==> src/rtl/fast_frame_sequencer.sv <==
// fast_frame_sequencer: raster column sequencer for a FAST corner core.
// Walks the image in 7-row bands. Each band is read column by column.
// Load beats are tagged with their column so that core scores can be
// turned into corner coordinates. Corners are buffered in a 4-entry FIFO
// and leave through a valid/ready stream.
// Optional feature: define FAST_SEQ_OVF_CNT_EN to count dropped corners on
// ovf_cnt. When it is not defined, ovf_cnt is tied to zero.
module fast_frame_sequencer #(
  parameter int unsigned IMG_W    = 200,
  parameter int unsigned IMG_H    = 7,
  parameter int unsigned CORE_LAT = 2
) (
  input  logic        clk,
  input  logic        reset,
  input  logic        start,
  input  logic [15:0] thresh,
  output logic        busy,
  output logic        done,
  output logic        mem_rd,
  output logic [15:0] mem_addr,
  input  logic [55:0] mem_rdata,
  output logic [7:0]  data1,
  output logic [7:0]  data2,
  output logic [7:0]  data3,
  output logic [7:0]  data4,
  output logic [7:0]  data5,
  output logic [7:0]  data6,
  output logic [7:0]  data7,
  output logic        load,
  output logic        core_rst,
  input  logic [15:0] core_score,
  input  logic        core_en,
  output logic        corner_valid,
  input  logic        corner_ready,
  output logic [7:0]  corner_x,
  output logic [7:0]  corner_y,
  output logic [15:0] corner_score,
  output logic [15:0] ovf_cnt
);

  localparam logic [7:0] LastCol     = 8'(IMG_W - 1);
  localparam logic [7:0] LastRowBase = 8'(IMG_H - 7);
  localparam logic [3:0] DrainLast   = 4'(CORE_LAT);

  typedef enum logic [2:0] {StIdle, StFetch, StDrain, StNext, StDone} state_e;

  state_e      state_q;
  logic        busy_q, done_q, mem_rd_q, core_rst_q, load_q;
  logic [7:0]  row_base_q, col_q, load_tag_q;
  logic [3:0]  drain_cnt_q;
  logic [15:0] thresh_q;
  logic [7:0]  tag_pipe_q [CORE_LAT];
  logic        start_acc;

  assign start_acc = start && (state_q == StIdle);

  // Frame FSM: band/column walk with registered control outputs
  always_ff @(posedge clk) begin
    if (reset) begin
      state_q     <= StIdle;
      busy_q      <= 1'b0;
      done_q      <= 1'b0;
      mem_rd_q    <= 1'b0;
      core_rst_q  <= 1'b1;
      row_base_q  <= 8'd0;
      col_q       <= 8'd0;
      drain_cnt_q <= 4'd0;
      thresh_q    <= 16'd0;
    end else begin
      done_q     <= 1'b0;
      core_rst_q <= 1'b0;
      case (state_q)
        StIdle: begin
          if (start_acc) begin
            state_q    <= StFetch;
            busy_q     <= 1'b1;
            mem_rd_q   <= 1'b1;
            row_base_q <= 8'd0;
            col_q      <= 8'd0;
            thresh_q   <= thresh;
          end
        end
        StFetch: begin
          if (col_q == LastCol) begin
            state_q     <= StDrain;
            mem_rd_q    <= 1'b0;
            drain_cnt_q <= 4'd0;
          end else begin
            col_q <= col_q + 8'd1;
          end
        end
        StDrain: begin
          // Wait for the last beat's score to leave the core
          if (drain_cnt_q == DrainLast) begin
            state_q    <= StNext;
            core_rst_q <= 1'b1;
          end else begin
            drain_cnt_q <= drain_cnt_q + 4'd1;
          end
        end
        StNext: begin
          if (row_base_q == LastRowBase) begin
            state_q <= StDone;
          end else begin
            state_q    <= StFetch;
            row_base_q <= row_base_q + 8'd1;
            col_q      <= 8'd0;
            mem_rd_q   <= 1'b1;
          end
        end
        StDone: begin
          state_q <= StIdle;
          done_q  <= 1'b1;
          busy_q  <= 1'b0;
        end
        default: state_q <= StIdle;
      endcase
    end
  end

  // Load strobe and column tag delay line, aligned with core_en
  always_ff @(posedge clk) begin
    if (reset) begin
      load_q     <= 1'b0;
      load_tag_q <= 8'd0;
      for (int unsigned i = 0; i < CORE_LAT; i++) begin
        tag_pipe_q[i] <= 8'd0;
      end
    end else begin
      load_q <= mem_rd_q;
      if (mem_rd_q) begin
        load_tag_q <= col_q;
      end
      tag_pipe_q[0] <= load_tag_q;
      for (int unsigned i = 1; i < CORE_LAT; i++) begin
        tag_pipe_q[i] <= tag_pipe_q[i-1];
      end
    end
  end

  assign busy     = busy_q;
  assign done     = done_q;
  assign mem_rd   = mem_rd_q;
  assign mem_addr = {row_base_q, col_q};
  assign load     = load_q;
  assign core_rst = core_rst_q;

  assign data1 = mem_rdata[7:0];
  assign data2 = mem_rdata[15:8];
  assign data3 = mem_rdata[23:16];
  assign data4 = mem_rdata[31:24];
  assign data5 = mem_rdata[39:32];
  assign data6 = mem_rdata[47:40];
  assign data7 = mem_rdata[55:48];

  // Corner candidate: the 3-pixel ring needs at least 6 columns of history
  logic [7:0]  cand_tag;
  logic        cand;
  logic [31:0] cand_entry;

  assign cand_tag   = tag_pipe_q[CORE_LAT-1];
  assign cand       = core_en && (cand_tag >= 8'd6) && (core_score > thresh_q);
  assign cand_entry = {cand_tag - 8'd3, row_base_q + 8'd3, core_score};

  logic [31:0] fifo_q [4];
  logic [1:0]  wr_ptr_q, rd_ptr_q;
  logic [2:0]  count_q;
  logic        fifo_full, pop, push;

  assign fifo_full = (count_q == 3'd4);
  assign pop       = corner_valid && corner_ready;
  // A pop in the same cycle frees the slot, so a full FIFO still accepts
  assign push      = cand && (!fifo_full || pop);

  // FIFO pointers and occupancy
  always_ff @(posedge clk) begin
    if (reset) begin
      wr_ptr_q <= 2'd0;
      rd_ptr_q <= 2'd0;
      count_q  <= 3'd0;
    end else begin
      if (push) begin
        wr_ptr_q <= wr_ptr_q + 2'd1;
      end
      if (pop) begin
        rd_ptr_q <= rd_ptr_q + 2'd1;
      end
      count_q <= count_q + {2'b00, push} - {2'b00, pop};
    end
  end

  // FIFO storage
  always_ff @(posedge clk) begin
    if (push) begin
      fifo_q[wr_ptr_q] <= cand_entry;
    end
  end

  assign corner_valid = (count_q != 3'd0);
  assign corner_x     = fifo_q[rd_ptr_q][31:24];
  assign corner_y     = fifo_q[rd_ptr_q][23:16];
  assign corner_score = fifo_q[rd_ptr_q][15:0];

`ifdef FAST_SEQ_OVF_CNT_EN
  logic [15:0] ovf_q;
  logic        drop;

  assign drop = cand && fifo_full && !pop;

  // Saturating drop counter, restarted with each accepted frame
  always_ff @(posedge clk) begin
    if (reset) begin
      ovf_q <= 16'd0;
    end else if (start_acc) begin
      ovf_q <= 16'd0;
    end else if (drop && (ovf_q != 16'hFFFF)) begin
      ovf_q <= ovf_q + 16'd1;
    end
  end

  assign ovf_cnt = ovf_q;
`else
  assign ovf_cnt = 16'h0000;
`endif

endmodule

==> config.mk <==
export PLATFORM = asap7
export DESIGN_NAME = fast_frame_sequencer
export DESIGN_NICKNAME = d
export VERILOG_FILES = /design/src/rtl/fast_frame_sequencer.sv
export SDC_FILE = /design/constraint.sdc
export NUM_CORES = 1
export LEC_CHECK = 0
export ABC_AREA = 0
export BUFFER_PORTS_ARGS = -buffer_cell BUFx2_ASAP7_75t_R
export CAP_MARGIN = 20
export CORE_MARGIN = 1.2
export CORE_UTILIZATION = 56
export CORNER = TC
export CTS_CLUSTER_SIZE = 30
export DETAILED_ROUTE_END_ITERATION = 6
export PLACE_DENSITY = 0.84
export SLEW_MARGIN = 25
export SYNTH_ARGS = -nofsm -noshare
export SYNTH_HDL_FRONTEND = slang
export SYNTH_SLANG_ARGS = --single-unit
==> constraint.sdc <==
# times in ps, capacitances in fF
create_clock -name clk -period 440 [get_ports clk]
set_clock_uncertainty 15 [all_clocks]
set_input_delay 66 -clock clk [delete_from_list [all_inputs] [get_ports clk]]
set_output_delay 66 -clock clk [all_outputs]
set_load 3 [all_outputs]
==> flow_summary.toml <==
[power_and_ir_drop]
power_frac_clock_pct = 23.6
share_seq_of_total_power_pct = 42.0
power_frac_comb_pct = 34.4
peakVddDrop_v = 0.00458
internal-power_mw = 1.26
switchingPower_mw = 0.537
p_sw_share_pct = 29.8
p_leak_nw = 150
power_mw = 1.80
p_per_area_mw_per_mm2 = 11500

[layout]
nets = 1294
diodes = 0
layout-drive-gt1-share_pct = 40.3
final_area_um2 = 156
final_cell_count_no_fill = 1336
syn2layout_area_growth_pct = 7.84

[synthesis]
seq_area_frac_synth_pct = 41.2
syn_inst = 1135
ys_seq_elements = 205
async_flop_share_pct = 0
yosys_warnings = 1
synth_top_cells_by_count = "205 x DFFHQNx1, 197 x NAND2x1, 140 x OA21x2"
syn_area_um2 = 145
synth.avg_cell_area_um2 = 0.128
yosysMostFrequentCell = "DFFHQNx1"
ys_types = 35
yosys-top-cells-area = "DFFHQNx1 41%, NAND2x1 12%, OA21x2 9.9%"
yosysTopAreaCell = "DFFHQNx1"
synth_top_area_share_pct = 41.2
synth_flop_cell = "DFFHQNx1"

[routing]
m2_length_um = 961
ant_nets = 0
via_per_inst = 7.01
vias = 9362
wl_m3_um = 1130
drc = 0
route.m4.wl_um = 275
avgRoutedWirePerCell_um = 1.87
top_layer_used = "M6"
first_pass_iters = 4
routed_wl_um = 2500
drtIter0Drc = 184

[critical_path]
cp-start-kind = "flop"
crit_type = "flop to primary output"
crit_required_ps = 359
path_max_fanout = 30
worstPathArrival_ps = 349
end_kind = "primary output"

[floorplanning]
num_rows = 59
die_area_um2 = 342
core-area_um2 = 255
die_y_um = 18.5
die_w_um = 18.5
io_pins = 219
start_util_pct = 56.8

[clock_network]
clockRootBuffer = "BUFx4"
clockBufferDepth = 3
clk_pin_slew_ps = 16
clock_latency_ps = 96
cts_buffers = 24
cts_tree = "done"
h-tree-depth = 1
cts_sinks = 205

[min_path]
min_path_type = "input pin to flop"

[place]
io_buffers = 90
dp_hpwl_um = 1740
placed_area_um2 = 148
gp_congestion = 0.532
dp.cells = 1263

[timing]
hold_viol_final = 0
post-route-min-period_ps = 430
worstMarginPinSlew_ps = 122
setup-tns-final_ps = 0
slew_viol_final = 0
holdWs_ps = 4.40
clock.fmax_mhz = 2330
slew_headroom_pct = 61.9
setup_violations = 0
grt_setup_unrepaired = "no"
post-route-period-util_pct = 97.6

[global_routing]
grt_pass1_vias = 8556
grt_max_degree = 53
track_usage_pct = 8.69
grt_pass1_wl_um = 4050
overflow = 0

[status]
status = "complete, no violations"

[job]
cap_violations = 0
## cells in the final DEF (no fill, tap or decap), types with 2 or more instances in the layout
master | netlist | layout
DFFHQNx1 | 205 | 204
NAND2x1 | 197 | 197
OA21x2 | 140 | 140
BUFx2 | 106 | 127
INVx1 | 98 | 97
AO21x1 | 78 | 75
OA211x2 | 63 | 63
NOR2x1 | 61 | 61
BUFx3 | 15 | 39
BUFx8 | 0 | 22
AND2x2 | 20 | 20
XNOR2x2 | 20 | 20
AND3x1 | 18 | 18
XOR2x2 | 17 | 17
OR3x1 | 16 | 16
TIELOx1 | 1 | 16
OR2x2 | 10 | 10
AOI21x1 | 10 | 10
OR4x1 | 8 | 8
AND4x1 | 6 | 6
BUFx4f | 0 | 6
OAI21x1 | 5 | 5
AO21x2 | 2 | 5
BUFx6f | 15 | 5
AO221x1 | 3 | 3
AND5x1 | 3 | 3
BUFx4 | 0 | 3
BUFx10 | 0 | 3
AO22x1 | 2 | 2
MAJx2 | 2 | 2
AOI211x1 | 2 | 2
NAND2x2 | 2 | 2
OR5x1 | 2 | 2
AND2x4 | 2 | 2
## metal layers
layer  vias up  global-route usage (%)
M5          38                    2.37
M4         182                    2.15
M1        3755                       -
M7           -                       0
M6           0                   0.451
M2        4902                    21.1
M3         485                    16.6
## repair_timing
action                                  4_1_cts  5_1_grt
pin swaps                                     0        0
hold buffers                                 20        4
gates cloned                                  0        0
endpoints found under the hold margin        32        8
gates resized for setup                       4        0
setup buffers                                 0        5
endpoints found under the setup margin       32       29
## power by group through the flow
| stage | Clock, mW | Combinational (mW) | Sequential, mW |
|---|---|---|---|
| floorplan | 0 | 0.512 | 0.765 |
| global placement | 0 | 0.611 | 0.774 |
| detailed placement | 0 | 0.615 | 0.774 |
| CTS | 0.429 | 0.619 | 0.757 |
| global route | 0.445 | 0.651 | 0.761 |
| finish | 0.425 | 0.618 | 0.756 |
## registers in the layout, summed over array words and instances (netlist names), 2 cells and up, named ones only
name	cells
col_q	8
count_q	3
drain_cnt_q	4
fifo_q	128
load_tag_q	8
rd_ptr_q	2
row_base_q	8
state_q	3
tag_pipe_q	16
thresh_q	16
wr_ptr_q	2
## metrics by stage
step / worst slack [ps] / utilization [%]
after floorplan: 21.8 / -
after global placement: -5.98 / 58.0
after detailed placement: -10.0 / 58.0
after CTS: -0.469 / 60.9
after global routing: 2.78 / 61.2
final: 10.4 / 61.2
## worst max-delay path, cell delays in order (launching register included)
cell,delay (ps)
DFFHQNx3,94
BUFx4f,48
OA211x2,47
AO21x1,26
BUFx2,26
## area by class of cell
cell class / count / area, um^2
Clock buffer: 43 / 5.77
Clock inverter: 1 / 0.0729
Fill cell: 1294 / 99.1
Inverter: 98 / 4.30
Multi-Input combinational cell: 693 / 69.2
Sequential cell: 205 / 59.8
Tap cell: 118 / 3.44
Tie cell: 16 / 0.700
Timing Repair Buffer: 162 / 13.1
## kinds of logic (layout without fill, tap and decap cells)
logic type | after synthesis | after routing | share of synthesized area (%)
adders and majority gates | 3 | 3 | 0.322
and+or+nand+nor | 346 | 346 | 21.3
other | 1 | 16 | 0.0302
xor gates and xnor gates | 38 | 38 | 4.21
buffers and inverters | 236 | 304 | 11.1
DFF | 205 | 205 | 41.2
AOI/OAI and AO/OA | 306 | 306 | 21.9
## worst paths after layout
path,from,to,slack (ps),cells after the start
setup / recovery,flop,corner_y[1],10,4
hold / removal,core_score[2],fifo_q[2][2],4,3
setup reg to reg,thresh_q[15],count_q[2],20,11
hold reg to reg,tag_pipe_q[0][3],tag_pipe_q[0][11],29,1
Note: power is estimated with default switching activity, not from simulation.
